[src/rtl/fft_pkg.sv]
// Shared constants and types for the FFT output path (DFT stage and bin serializer).
package fft_pkg;
    localparam int N_BINS      = 8;
    localparam int BIN_WIDTH   = 64;
    localparam int COMP_WIDTH  = 32;
    localparam int FRAME_WIDTH = N_BINS * BIN_WIDTH;

    typedef logic [2:0] bin_idx_t;

    localparam bin_idx_t LAST_BIN = bin_idx_t'(N_BINS - 1);
endpackage

[src/rtl/fft_bin_serializer_if.sv]
// AXI-Stream pair around the bin serializer: frame input (s_axis) and per-bin output (m_axis).
interface fft_bin_serializer_if
    import fft_pkg::*;
#(
    parameter int C_AXIS_TIN_WIDTH  = 512,
    parameter int C_AXIS_TOUT_WIDTH = 64
);
    logic                         s_axis_tvalid;
    logic                         s_axis_tready;
    logic [C_AXIS_TIN_WIDTH-1:0]  s_axis_tdata;
    logic                         m_axis_tvalid;
    logic                         m_axis_tready;
    logic [C_AXIS_TOUT_WIDTH-1:0] m_axis_tdata;
    bin_idx_t                     m_axis_tuser;
    logic                         m_axis_tlast;

    // slave: the serializer's own view; master: the surrounding producer/consumer.
    modport slave (
        input  s_axis_tvalid, s_axis_tdata, m_axis_tready,
        output s_axis_tready, m_axis_tvalid, m_axis_tdata, m_axis_tuser, m_axis_tlast
    );

    modport master (
        output s_axis_tvalid, s_axis_tdata, m_axis_tready,
        input  s_axis_tready, m_axis_tvalid, m_axis_tdata, m_axis_tuser, m_axis_tlast
    );
endinterface

[src/rtl/axis_frame_buffer2.sv]
// Two-slot frame store: HEAD is the frame being emitted, PEND holds the next one.
module axis_frame_buffer2
    import fft_pkg::*;
#(
    parameter int WIDTH = FRAME_WIDTH
) (
    input  logic             clk,
    input  logic             rst,
    input  logic             load_valid,
    input  logic [WIDTH-1:0] load_data,
    output logic             load_ready,
    input  logic             advance,
    output logic             head_valid,
    output logic [WIDTH-1:0] head_data
);
    logic             pend_valid;
    logic [WIDTH-1:0] pend_data;
    logic             accept;

    assign load_ready = ~pend_valid & ~rst;
    assign accept     = load_valid & load_ready;

    always_ff @(posedge clk or posedge rst) begin
        if (rst) begin
            head_valid <= 1'b0;
            pend_valid <= 1'b0;
            head_data  <= '0;
            pend_data  <= '0;
        end else if (advance) begin
            // HEAD finishing: refill from PEND first, then from a same-cycle load.
            if (pend_valid) begin
                head_data  <= pend_data;
                pend_valid <= 1'b0;
            end else if (accept) begin
                head_data <= load_data;
            end else begin
                head_valid <= 1'b0;
            end
        end else if (accept) begin
            if (!head_valid) begin
                head_data  <= load_data;
                head_valid <= 1'b1;
            end else begin
                pend_data  <= load_data;
                pend_valid <= 1'b1;
            end
        end
    end
endmodule

[src/rtl/fft_bin_serializer.sv]
// Splits each 8-bin FFT frame into one 64-bit beat per bin, tagging bin index and last.
module fft_bin_serializer
    import fft_pkg::*;
#(
    parameter int C_AXIS_TIN_WIDTH  = 512,
    parameter int C_AXIS_TOUT_WIDTH = 64
) (
    input logic                  s_axis_aclk,
    input logic                  s_axis_areset,
    fft_bin_serializer_if.slave  bus
);
    bin_idx_t                    bin;
    logic                        active_valid;
    logic [C_AXIS_TIN_WIDTH-1:0] active_data;
    logic                        out_hs;
    logic                        frame_done;

    assign out_hs     = active_valid & bus.m_axis_tready;
    assign frame_done = out_hs & (bin == LAST_BIN);

    axis_frame_buffer2 #(
        .WIDTH(C_AXIS_TIN_WIDTH)
    ) u_buffer (
        .clk        (s_axis_aclk),
        .rst        (s_axis_areset),
        .load_valid (bus.s_axis_tvalid),
        .load_data  (bus.s_axis_tdata),
        .load_ready (bus.s_axis_tready),
        .advance    (frame_done),
        .head_valid (active_valid),
        .head_data  (active_data)
    );

    always_ff @(posedge s_axis_aclk or posedge s_axis_areset) begin
        if (s_axis_areset) begin
            bin <= '0;
        end else if (out_hs) begin
            bin <= frame_done ? '0 : bin + 1'b1;
        end
    end

    assign bus.m_axis_tvalid = active_valid;
    assign bus.m_axis_tdata  = active_data[int'(bin) * C_AXIS_TOUT_WIDTH +: C_AXIS_TOUT_WIDTH];
    assign bus.m_axis_tuser  = bin;
    assign bus.m_axis_tlast  = active_valid & (bin == LAST_BIN);
endmodule

[src/flat_wrapper.sv]
// flat-port wrapper written by rule: the top's interface ports become plain ports
module fft_bin_serializer_flat import fft_pkg::*;
#(
    parameter int C_AXIS_TIN_WIDTH  = 512,
    parameter int C_AXIS_TOUT_WIDTH = 64
)
  (s_axis_aclk, s_axis_areset, bus_s_axis_tvalid, bus_s_axis_tdata, bus_m_axis_tready, bus_s_axis_tready, bus_m_axis_tvalid, bus_m_axis_tdata, bus_m_axis_tuser, bus_m_axis_tlast);
  fft_bin_serializer_if #(.C_AXIS_TIN_WIDTH(C_AXIS_TIN_WIDTH), .C_AXIS_TOUT_WIDTH(C_AXIS_TOUT_WIDTH)) bus_i ();
  input logic s_axis_aclk;
  input logic s_axis_areset;
  input wire logic [$bits(bus_i.s_axis_tvalid)-1:0] bus_s_axis_tvalid;
  input wire logic [$bits(bus_i.s_axis_tdata)-1:0] bus_s_axis_tdata;
  input wire logic [$bits(bus_i.m_axis_tready)-1:0] bus_m_axis_tready;
  output wire logic [$bits(bus_i.s_axis_tready)-1:0] bus_s_axis_tready;
  output wire logic [$bits(bus_i.m_axis_tvalid)-1:0] bus_m_axis_tvalid;
  output wire logic [$bits(bus_i.m_axis_tdata)-1:0] bus_m_axis_tdata;
  output wire logic [$bits(bus_i.m_axis_tuser)-1:0] bus_m_axis_tuser;
  output wire logic [$bits(bus_i.m_axis_tlast)-1:0] bus_m_axis_tlast;
  assign bus_i.s_axis_tvalid = bus_s_axis_tvalid;
  assign bus_i.s_axis_tdata = bus_s_axis_tdata;
  assign bus_i.m_axis_tready = bus_m_axis_tready;
  assign bus_s_axis_tready = bus_i.s_axis_tready;
  assign bus_m_axis_tvalid = bus_i.m_axis_tvalid;
  assign bus_m_axis_tdata = bus_i.m_axis_tdata;
  assign bus_m_axis_tuser = bus_i.m_axis_tuser;
  assign bus_m_axis_tlast = bus_i.m_axis_tlast;
  fft_bin_serializer #(.C_AXIS_TIN_WIDTH(C_AXIS_TIN_WIDTH), .C_AXIS_TOUT_WIDTH(C_AXIS_TOUT_WIDTH)) u_core (.s_axis_aclk(s_axis_aclk), .s_axis_areset(s_axis_areset), .bus(bus_i));
endmodule
[config.mk]
export PLATFORM = ihp-sg13g2
export DESIGN_NAME = fft_bin_serializer_flat
export DESIGN_NICKNAME = d
export VERILOG_FILES = /design/src/rtl/fft_pkg.sv /design/src/rtl/fft_bin_serializer_if.sv /design/src/rtl/axis_frame_buffer2.sv /design/src/rtl/fft_bin_serializer.sv /design/src/flat_wrapper.sv
export SDC_FILE = /design/constraint.sdc
export NUM_CORES = 2
export LEC_CHECK = 0
export ABC_CLOCK_PERIOD_IN_PS = 32700
export BUFFER_PORTS_ARGS = -buffer_cell sg13g2_buf_2
export CAP_MARGIN = 20
export CORE_MARGIN = 24
export CORE_UTILIZATION = 39
export CTS_CLUSTER_DIAMETER = 60
export DETAILED_ROUTE_END_ITERATION = 8
export SLEW_MARGIN = 20
export SYNTH_ARGS = -nofsm -noshare
export SYNTH_HDL_FRONTEND = slang
export SYNTH_SLANG_ARGS = --single-unit
[constraint.sdc]
create_clock -name s_axis_aclk -period 32.7 [get_ports s_axis_aclk]
set_input_delay 8.175 -clock s_axis_aclk [delete_from_list [all_inputs] [get_ports s_axis_aclk]]
set_output_delay 8.175 -clock s_axis_aclk [all_outputs]
set_load 0.005 [all_outputs]
[ihp-sg13g2_excerpts/config.mk]
# Some lines of ihp-sg13g2/config.mk
# A value set with ?= is a default, which the design's own settings replace.
export DONT_USE_CELLS += \
sg13g2_lgcp_1 \
sg13g2_sighold \
sg13g2_slgcp_1 \
sg13g2_dfrbp_2
export IO_PLACER_V ?= Metal2
export IO_PLACER_H ?= Metal3
export CORE_MARGIN ?= 17.5
export PLACE_DENSITY ?= 0.65
export MIN_ROUTING_LAYER    ?= Metal2
export MAX_ROUTING_LAYER    ?= Metal5
[ihp-sg13g2_excerpts/tech.lef]
# Some lines of ihp-sg13g2/lef/sg13g2_tech.lef
LAYER Metal2
  TYPE ROUTING ;
  DIRECTION VERTICAL ;
  PITCH 0.48 ;
  WIDTH 0.20 ;
END Metal2
LAYER Metal3
  TYPE ROUTING ;
  DIRECTION HORIZONTAL ;
  PITCH 0.42 ;
  WIDTH 0.20 ;
END Metal3
LAYER Metal4
  TYPE ROUTING ;
  DIRECTION VERTICAL ;
  PITCH 0.48 ;
  WIDTH 0.20 ;
END Metal4
LAYER Metal5
  TYPE ROUTING ;
  DIRECTION HORIZONTAL ;
  PITCH 0.42 ;
  WIDTH 0.20 ;
END Metal5
# Some lines of ihp-sg13g2/lef/sg13g2_stdcell.lef
SITE CoreSite
  CLASS CORE ;
  SIZE 0.48 BY 3.78 ;
END CoreSite
[ihp-sg13g2_excerpts/setRC.tcl]
# Some lines of ihp-sg13g2/setRC.tcl
# Resistance in kohm and capacitance in pF, per um of wire. Final timing uses extracted values instead.
set_layer_rc -layer Metal2 -resistance 2.53519E-03 -capacitance 1.69121E-04
set_layer_rc -layer Metal3 -resistance 1.54329E-03 -capacitance 1.82832E-04
set_layer_rc -layer Metal4 -resistance 6.31424E-04 -capacitance 1.66454E-04
set_layer_rc -layer Metal5 -resistance 6.84051E-04 -capacitance 8.57431E-05
set_wire_rc -signal -resistance 2.07259E-03 -capacitance 1.73072E-04
set_wire_rc -clock -resistance 2.48603E-03 -capacitance 1.44812E-04
[ihp-sg13g2_excerpts/cells.lib]
/* Excerpt of the cell library that the flow read, with its values unchanged. It holds, for a
   selection of cell families, the type with the most instances after synthesis. Some cells of the
   worst setup path after synthesis are included. Some of that path's arcs have their delay table,
   in full. Everything else is left out. */
/* ihp-sg13g2/lib/sg13g2_stdcell_typ_1p20V_25C.lib */
library (sg13g2_stdcell_typ_1p20V_25C) {
  delay_model : table_lookup;
  capacitive_load_unit (1,pf);
  leakage_power_unit : "1pW";
  time_unit : "1ns";
  voltage_unit : "1V";
  nom_temperature : 25;
  nom_voltage : 1.2;
  operating_conditions (sg13g2_stdcell_typ_1p20V_25C) {
    process : 1;
    temperature : 25;
    voltage : 1.2;
  }
  lu_table_template (TIMING_DELAY_7x7ds1) {
    variable_1 : input_net_transition;
    variable_2 : total_output_net_capacitance;
  }
  cell (sg13g2_buf_8) {
    area : 23.5872;
    cell_leakage_power : 692.69;
    pin (X) {
      direction : "output";
      function : "A";
    }
    pin (A) {
      direction : "input";
      capacitance : 0.00856578;
    }
  }
  cell (sg13g2_dfrbpq_1) {
    area : 48.9888;
    cell_leakage_power : 510.516;
    pin (Q) {
      direction : "output";
      function : "IQ";
    }
    pin (CLK) {
      direction : "input";
      capacitance : 0.00276968;
    }
    pin (D) {
      direction : "input";
      capacitance : 0.00141962;
    }
    pin (RESET_B) {
      direction : "input";
      capacitance : 0.00508666;
    }
    ff (IQ,IQN) {
      clear : "RESET_B'";
      clocked_on : "CLK";
      next_state : "D";
    }
  }
  cell (sg13g2_mux2_1) {
    area : 18.144;
    cell_leakage_power : 246.339;
    pin (X) {
      direction : "output";
      function : "(!S*A0)+(S*A1)";
    }
    pin (A0) {
      direction : "input";
      capacitance : 0.00278055;
    }
    pin (A1) {
      direction : "input";
      capacitance : 0.00288461;
    }
    pin (S) {
      direction : "input";
      capacitance : 0.00505031;
    }
  }
  cell (sg13g2_nor2_2) {
    area : 10.8864;
    pin (Y) {
      direction : "output";
      function : "!(A+B)";
      timing () {
        related_pin : "B";
        timing_sense : negative_unate;
        timing_type : combinational;
        cell_rise (TIMING_DELAY_7x7ds1) {
          index_1 ("0.0186, 0.0966, 0.174, 0.3294, 0.6408, 1.263, 2.5074");
          index_2 ("0.001, 0.0234, 0.039, 0.0648, 0.108, 0.18, 0.3");
          values ( \
            "0.0310609, 0.0993172, 0.144975, 0.219761, 0.344584, 0.552478, 0.899323", \
            "0.0515849, 0.133242, 0.179925, 0.255235, 0.380412, 0.588677, 0.935714", \
            "0.062146, 0.161613, 0.212425, 0.289809, 0.415365, 0.623506, 0.970105", \
            "0.0767924, 0.204997, 0.266687, 0.354271, 0.486423, 0.696637, 1.04305", \
            "0.0960221, 0.26652, 0.346924, 0.456857, 0.612191, 0.839146, 1.19266", \
            "0.121341, 0.34647, 0.454533, 0.599503, 0.797765, 1.07213, 1.46405", \
            "0.153764, 0.45101, 0.594452, 0.790402, 1.05603, 1.41106, 1.90204" \
          );
        }
      }
    }
    pin (A) {
      direction : "input";
      capacitance : 0.00580332;
    }
    pin (B) {
      direction : "input";
      capacitance : 0.00560432;
    }
  }
}
# The excerpt's cells in the synthesized netlist

Instances and area:

| cell             | number | area (µm²) |
|---|---|---|
| mux2_1           | 1600   | 29030.4 |
| dfrbpq_1         | 1029   | 50409.5 |
| buf_8            | 71     | 1674.7 |
| nor2_2           | 2      | 21.8 |
| other types (17) | 301    | 9019.3 |
| total            | 3003   | 90155.7 |

# Slew, load and delay along the worst setup path after synthesis

OpenSTA, ideal clock, no wires.

Kind: input to output
Arrival at the input port: 8.1750 ns

Arc by arc:

| cell   | pins | edges      | slew at the input (ns) | fanout | load (pF) | cell delay (ns) |
|---|---|---|---|---|---|---|
| nor2_2 | B->Y | fall->rise | 0.0000                 | 4      | 0.0140    | 0.0640 |

Arrival time: 8.2390 ns
Data required time: 24.5250 ns
Slack: 16.2860 ns

==> qor.log <==
qor: die.dieWidth 528.8 µm
qor: setup_path.critical_path.cell_chain buf_2 > nor2_2 > buf_2
qor: clock_tree.clock_tree_from_tritoncts done
qor: logic_synthesis.netlist_area 0.09016 mm²
qor: die.placement_rows 126
qor: power.design_power_total 5.513 mW
qor: placement.dp_hpwl 141.2 mm
qor: clock_tree.clk_transition_reported_paths 0.02 ns
qor: setup_path.worstPathMaxFanout 4
qor: global_routing.globalRoute.totalOverflow 0
qor: die.io-pin-count 586
qor: power.cellPowerDensity 53.50 mW/mm²
qor: power.p_leak 8765 nW
qor: global_routing.grt_max_degree 17
qor: timing.fin_tns_setup 0 ns
qor: global_routing.grt_pass1_vias 32537
qor: timing.finalCritPeriodShare 50.77%
qor: setup_path.arrival 8.43 ns
qor: setup_path.required_time_at_the_worst_slack_endpoint 24.52 ns
qor: logic_synthesis.post_synth_xor_area_fraction 0.04830%
qor: logic_synthesis.muxShareOfSynthArea 37.61%
qor: die.die_height 528.8 µm
qor: logic_synthesis.synth_seq_cells 1029
qor: run.max_cap_viol_count 0
qor: setup_path.criticalPathCategory input pin to output port
qor: global_routing.gr-usage-all-layers 8.108%
qor: clock_tree.hold_fix_buffers_cts 0
qor: logic_synthesis.yosys-top-cells-area dfrbpq_1, mux2_1, mux4_1, buf_16, buf_8
qor: placement.gp_congestion 0.5749
qor: timing.drv_slew 0
qor: clock_tree.ctsRootBufferMaster buf_16
qor: setup_path.worst_setup_path_start_kind input pin
qor: logic_synthesis.synth.distinct_cells 21
qor: logic_synthesis.netlist_instances 3003
qor: drt.route.detailed.wl_per_inst 43.95 µm
qor: clock_tree.clock_latency 0.43 ns
qor: cells_and_area.finish.net_count 4538
qor: logic_synthesis.ranking_of_synthesized_cells_by_instance_count mux2_1, dfrbpq_1, mux4_1
qor: logic_synthesis.seq_area_frac_synth 55.91%
qor: setup_path.cpMaxStageDelayCell buf_2
qor: drt.totalWireLength 179.1 mm
qor: timing.finalClockSkew 0.01091 ns
qor: clock_tree.cts_max_path_buffers 4
qor: logic_synthesis.ys.flop_type dfrbpq_1
qor: logic_synthesis.yosys.area_share.simple 0.1187%
qor: cells_and_area.final_layout_size_suffix_gt1_share 20.00%
qor: timing.slew_headroom 73.96%
qor: global_routing.grt_antenna_before_repair 0
qor: status.failed_checks max-fanout violations
qor: clock_tree.numClockSinks 1029
qor: cells_and_area.fill_cells 12422
qor: timing.finalSetupViolations 0
qor: drt.drt_first_iter_violations 986
qor: setup_path.critical_path.endpoint_type output port
qor: clock_tree.post-cts-setup-buffers 0
qor: die.die_area 0.2796 mm²
qor: timing.fmax 0.06024 GHz
qor: die.initial_core_util 39.40%
qor: status.outcome finished, violations left
qor: logic_synthesis.yosysWarnings 1
qor: logic_synthesis.post-synth-top-area-fraction 55.91%
qor: logic_synthesis.synth_comb_area_leader multiplexers
qor: logic_synthesis.count_leader_synth mux2_1
qor: placement.io_buffers 585
qor: timing.pins_over_their_fanout_limit 1
qor: power.vdd.ir_drop.worst 0.0007983 V
qor: cells_and_area.layout-area-overhead-vs-synth 14.30%
qor: worst_hold_path.holdCritPathClass flip-flop to flip-flop
qor: setup_path.path_delay_family buffers and inverters
qor: clock_tree.cts-buffers-inserted 190
qor: clock_tree.cts-htree-levels 5
qor: setup_path.critical_path_buf_inv_count 2
qor: logic_synthesis.postSynthNetCount 3519
qor: drt.detailroute.via_count 27244
qor: drt.antenna_violating_nets_post_route 0
qor: drt.detail_routed_via_count_per_cell 6.684
qor: clock_tree.cts-resized-gates 0
qor: drt.drt_first_pass_iters 4
qor: drt.drcViolationCount 0
qor: timing.rsz_0062_raised_after_global_routing no
qor: global_routing.grt_first_pass_wirelength 259.5 mm
qor: cells_and_area.diodes 0
qor: die.n_tap_cell 0
qor: setup_path.slowest_delay 0.10 ns
qor: timing.worst_pin_slew 0.6528 ns
qor: timing.fin_crit 16.60 ns
qor: setup_path.dominant_cell_type_by_count_on_the_critical_path buf_2
qor: timing.hold_violations 0
qor: die.design.core.area 0.2288 mm²
qor: logic_synthesis.avgSynthCellArea 30.02 µm²
qor: logic_synthesis.synth_compound_area_share 0.05631%
qor: logic_synthesis.synthDominantAreaCellType dfrbpq_1
-- registers in the layout, indices dropped and copies added (netlist names) --
name                        count
u_core.bus.m_axis_tuser         3
u_core.u_buffer.pend_data     512
u_core.u_buffer.pend_valid      1
u_core.u_buffer.head_valid      1
u_core.u_buffer.head_data     512
-- worst reg2reg max path, stage delays in order, from the launching register on --
cell and delay, ns:
dfrbpq_1 0.31, buf_1 0.32, buf_1 0.30, and2_1 0.18, nand4_1 0.56, buf_1 0.31
buf_1 0.23, buf_1 0.26, buf_1 0.26, buf_1 0.22, buf_1 0.18, buf_1 0.17
buf_1 0.21, mux2_1 0.19, mux2_1 0.11
-- power by group --
| group | total [mW] | internal [mW] | switching [mW] |
|---|---|---|---|
| Clock | 1.38 | 0.946 | 0.428 |
| Sequential | 2.79 | 2.59 | 0.207 |
| Combinational | 1.34 | 0.852 | 0.485 |
-- stage by stage --
step	area [µm²]	util, %	cells	setup WS [ns]	hold WS (ns)
6_report	103000	45.03	4076	16.10	0.3127
5_1_grt	103000	45.03	4076	16.07	0.3198
4_1_cts	103000	45.03	4076	16.10	0.3161
3_5_place_dp	93220	40.74	3830	16.10	0.3091
3_3_place_gp	93220	40.74	3830	16.10	0.3076
2_1_floorplan	90160	-	3003	7.092	0.2985
-- logic make-up after synthesis --
group                  Yosys count
multiplexers                  1728
AO/OA/AOI/OAI                    5
buffers and inverters          227
XOR/XNOR                         3
AND/OR/NAND/NOR                 11
flip-flops                    1029
-- layout by cell type (no fill, tap or decap) --
master    synthesis  final
mux4_1          128    128
nor2_2            2      2
inv_4             0      2
xor2_1            1      1
nor2_1            1      1
buf_16           63    210
nand4_1           2      2
and3_1            1      1
nand3_1           2      2
a22oi_1           1      1
a21oi_1           3      3
buf_2            13    585
dfrbpq_1       1029   1029
inv_2             0     12
xnor2_1           2      2
nand2_1           1      1
mux2_1         1600   1600
and2_1            2      2
buf_8            71      4
a21o_1            1      1
buf_1            19    465
inv_1             4     22
-- final cells by class --
cell class,count,area [µm²],area share (%)
clock inverter,32,206.8,0.2007
timing repair buffer,1050,8682,8.425
clock buffer,214,9620,9.335
sequential,1029,50410,48.92
inverter,4,21.77,0.02113
multi-input combinational,1747,34110,33.10
-- final timing paths --
| kind | startpoint | end | slack [ns] | cells after the start |
|---|---|---|---|---|
| max reg2reg | u_core.bus.m_axis_tuser[1]$_DFFE_PP0P_ | u_core.u_buffer.head_data[215]$_DFFE_PP0P_ | 28.78 | 14 |
| max in group asynchronous | s_axis_areset | u_core.u_buffer.pend_data[19]$_DFFE_PP0P_ | 22.64 | 9 |
| max | s_axis_areset | bus_s_axis_tready | 16.10 | 3 |
| min in group asynchronous | s_axis_areset | u_core.u_buffer.head_valid$_DFFE_PP0P_ | 8.15 | 2 |
| min reg2reg | u_core.u_buffer.head_data[22]$_DFFE_PP0P_ | u_core.u_buffer.head_data[22]$_DFFE_PP0P_ | 0.31 | 1 |
| min | u_core.u_buffer.head_data[22]$_DFFE_PP0P_ | u_core.u_buffer.head_data[22]$_DFFE_PP0P_ | 0.31 | 1 |
-- layer usage --
layer | wire, µm | vias up | track usage (%) | part of all wire, %
Metal5 | 8 | - | 0 | 0.0045
Metal4 | 527 | 2 | 0 | 0.29
Metal3 | 92910 | 84 | 15.36 | 52
Metal2 | 85700 | 12971 | 17.15 | 48
Metal1 | - | 14187 | - | -
No activity file was read; power rests on OpenSTA's default activity.
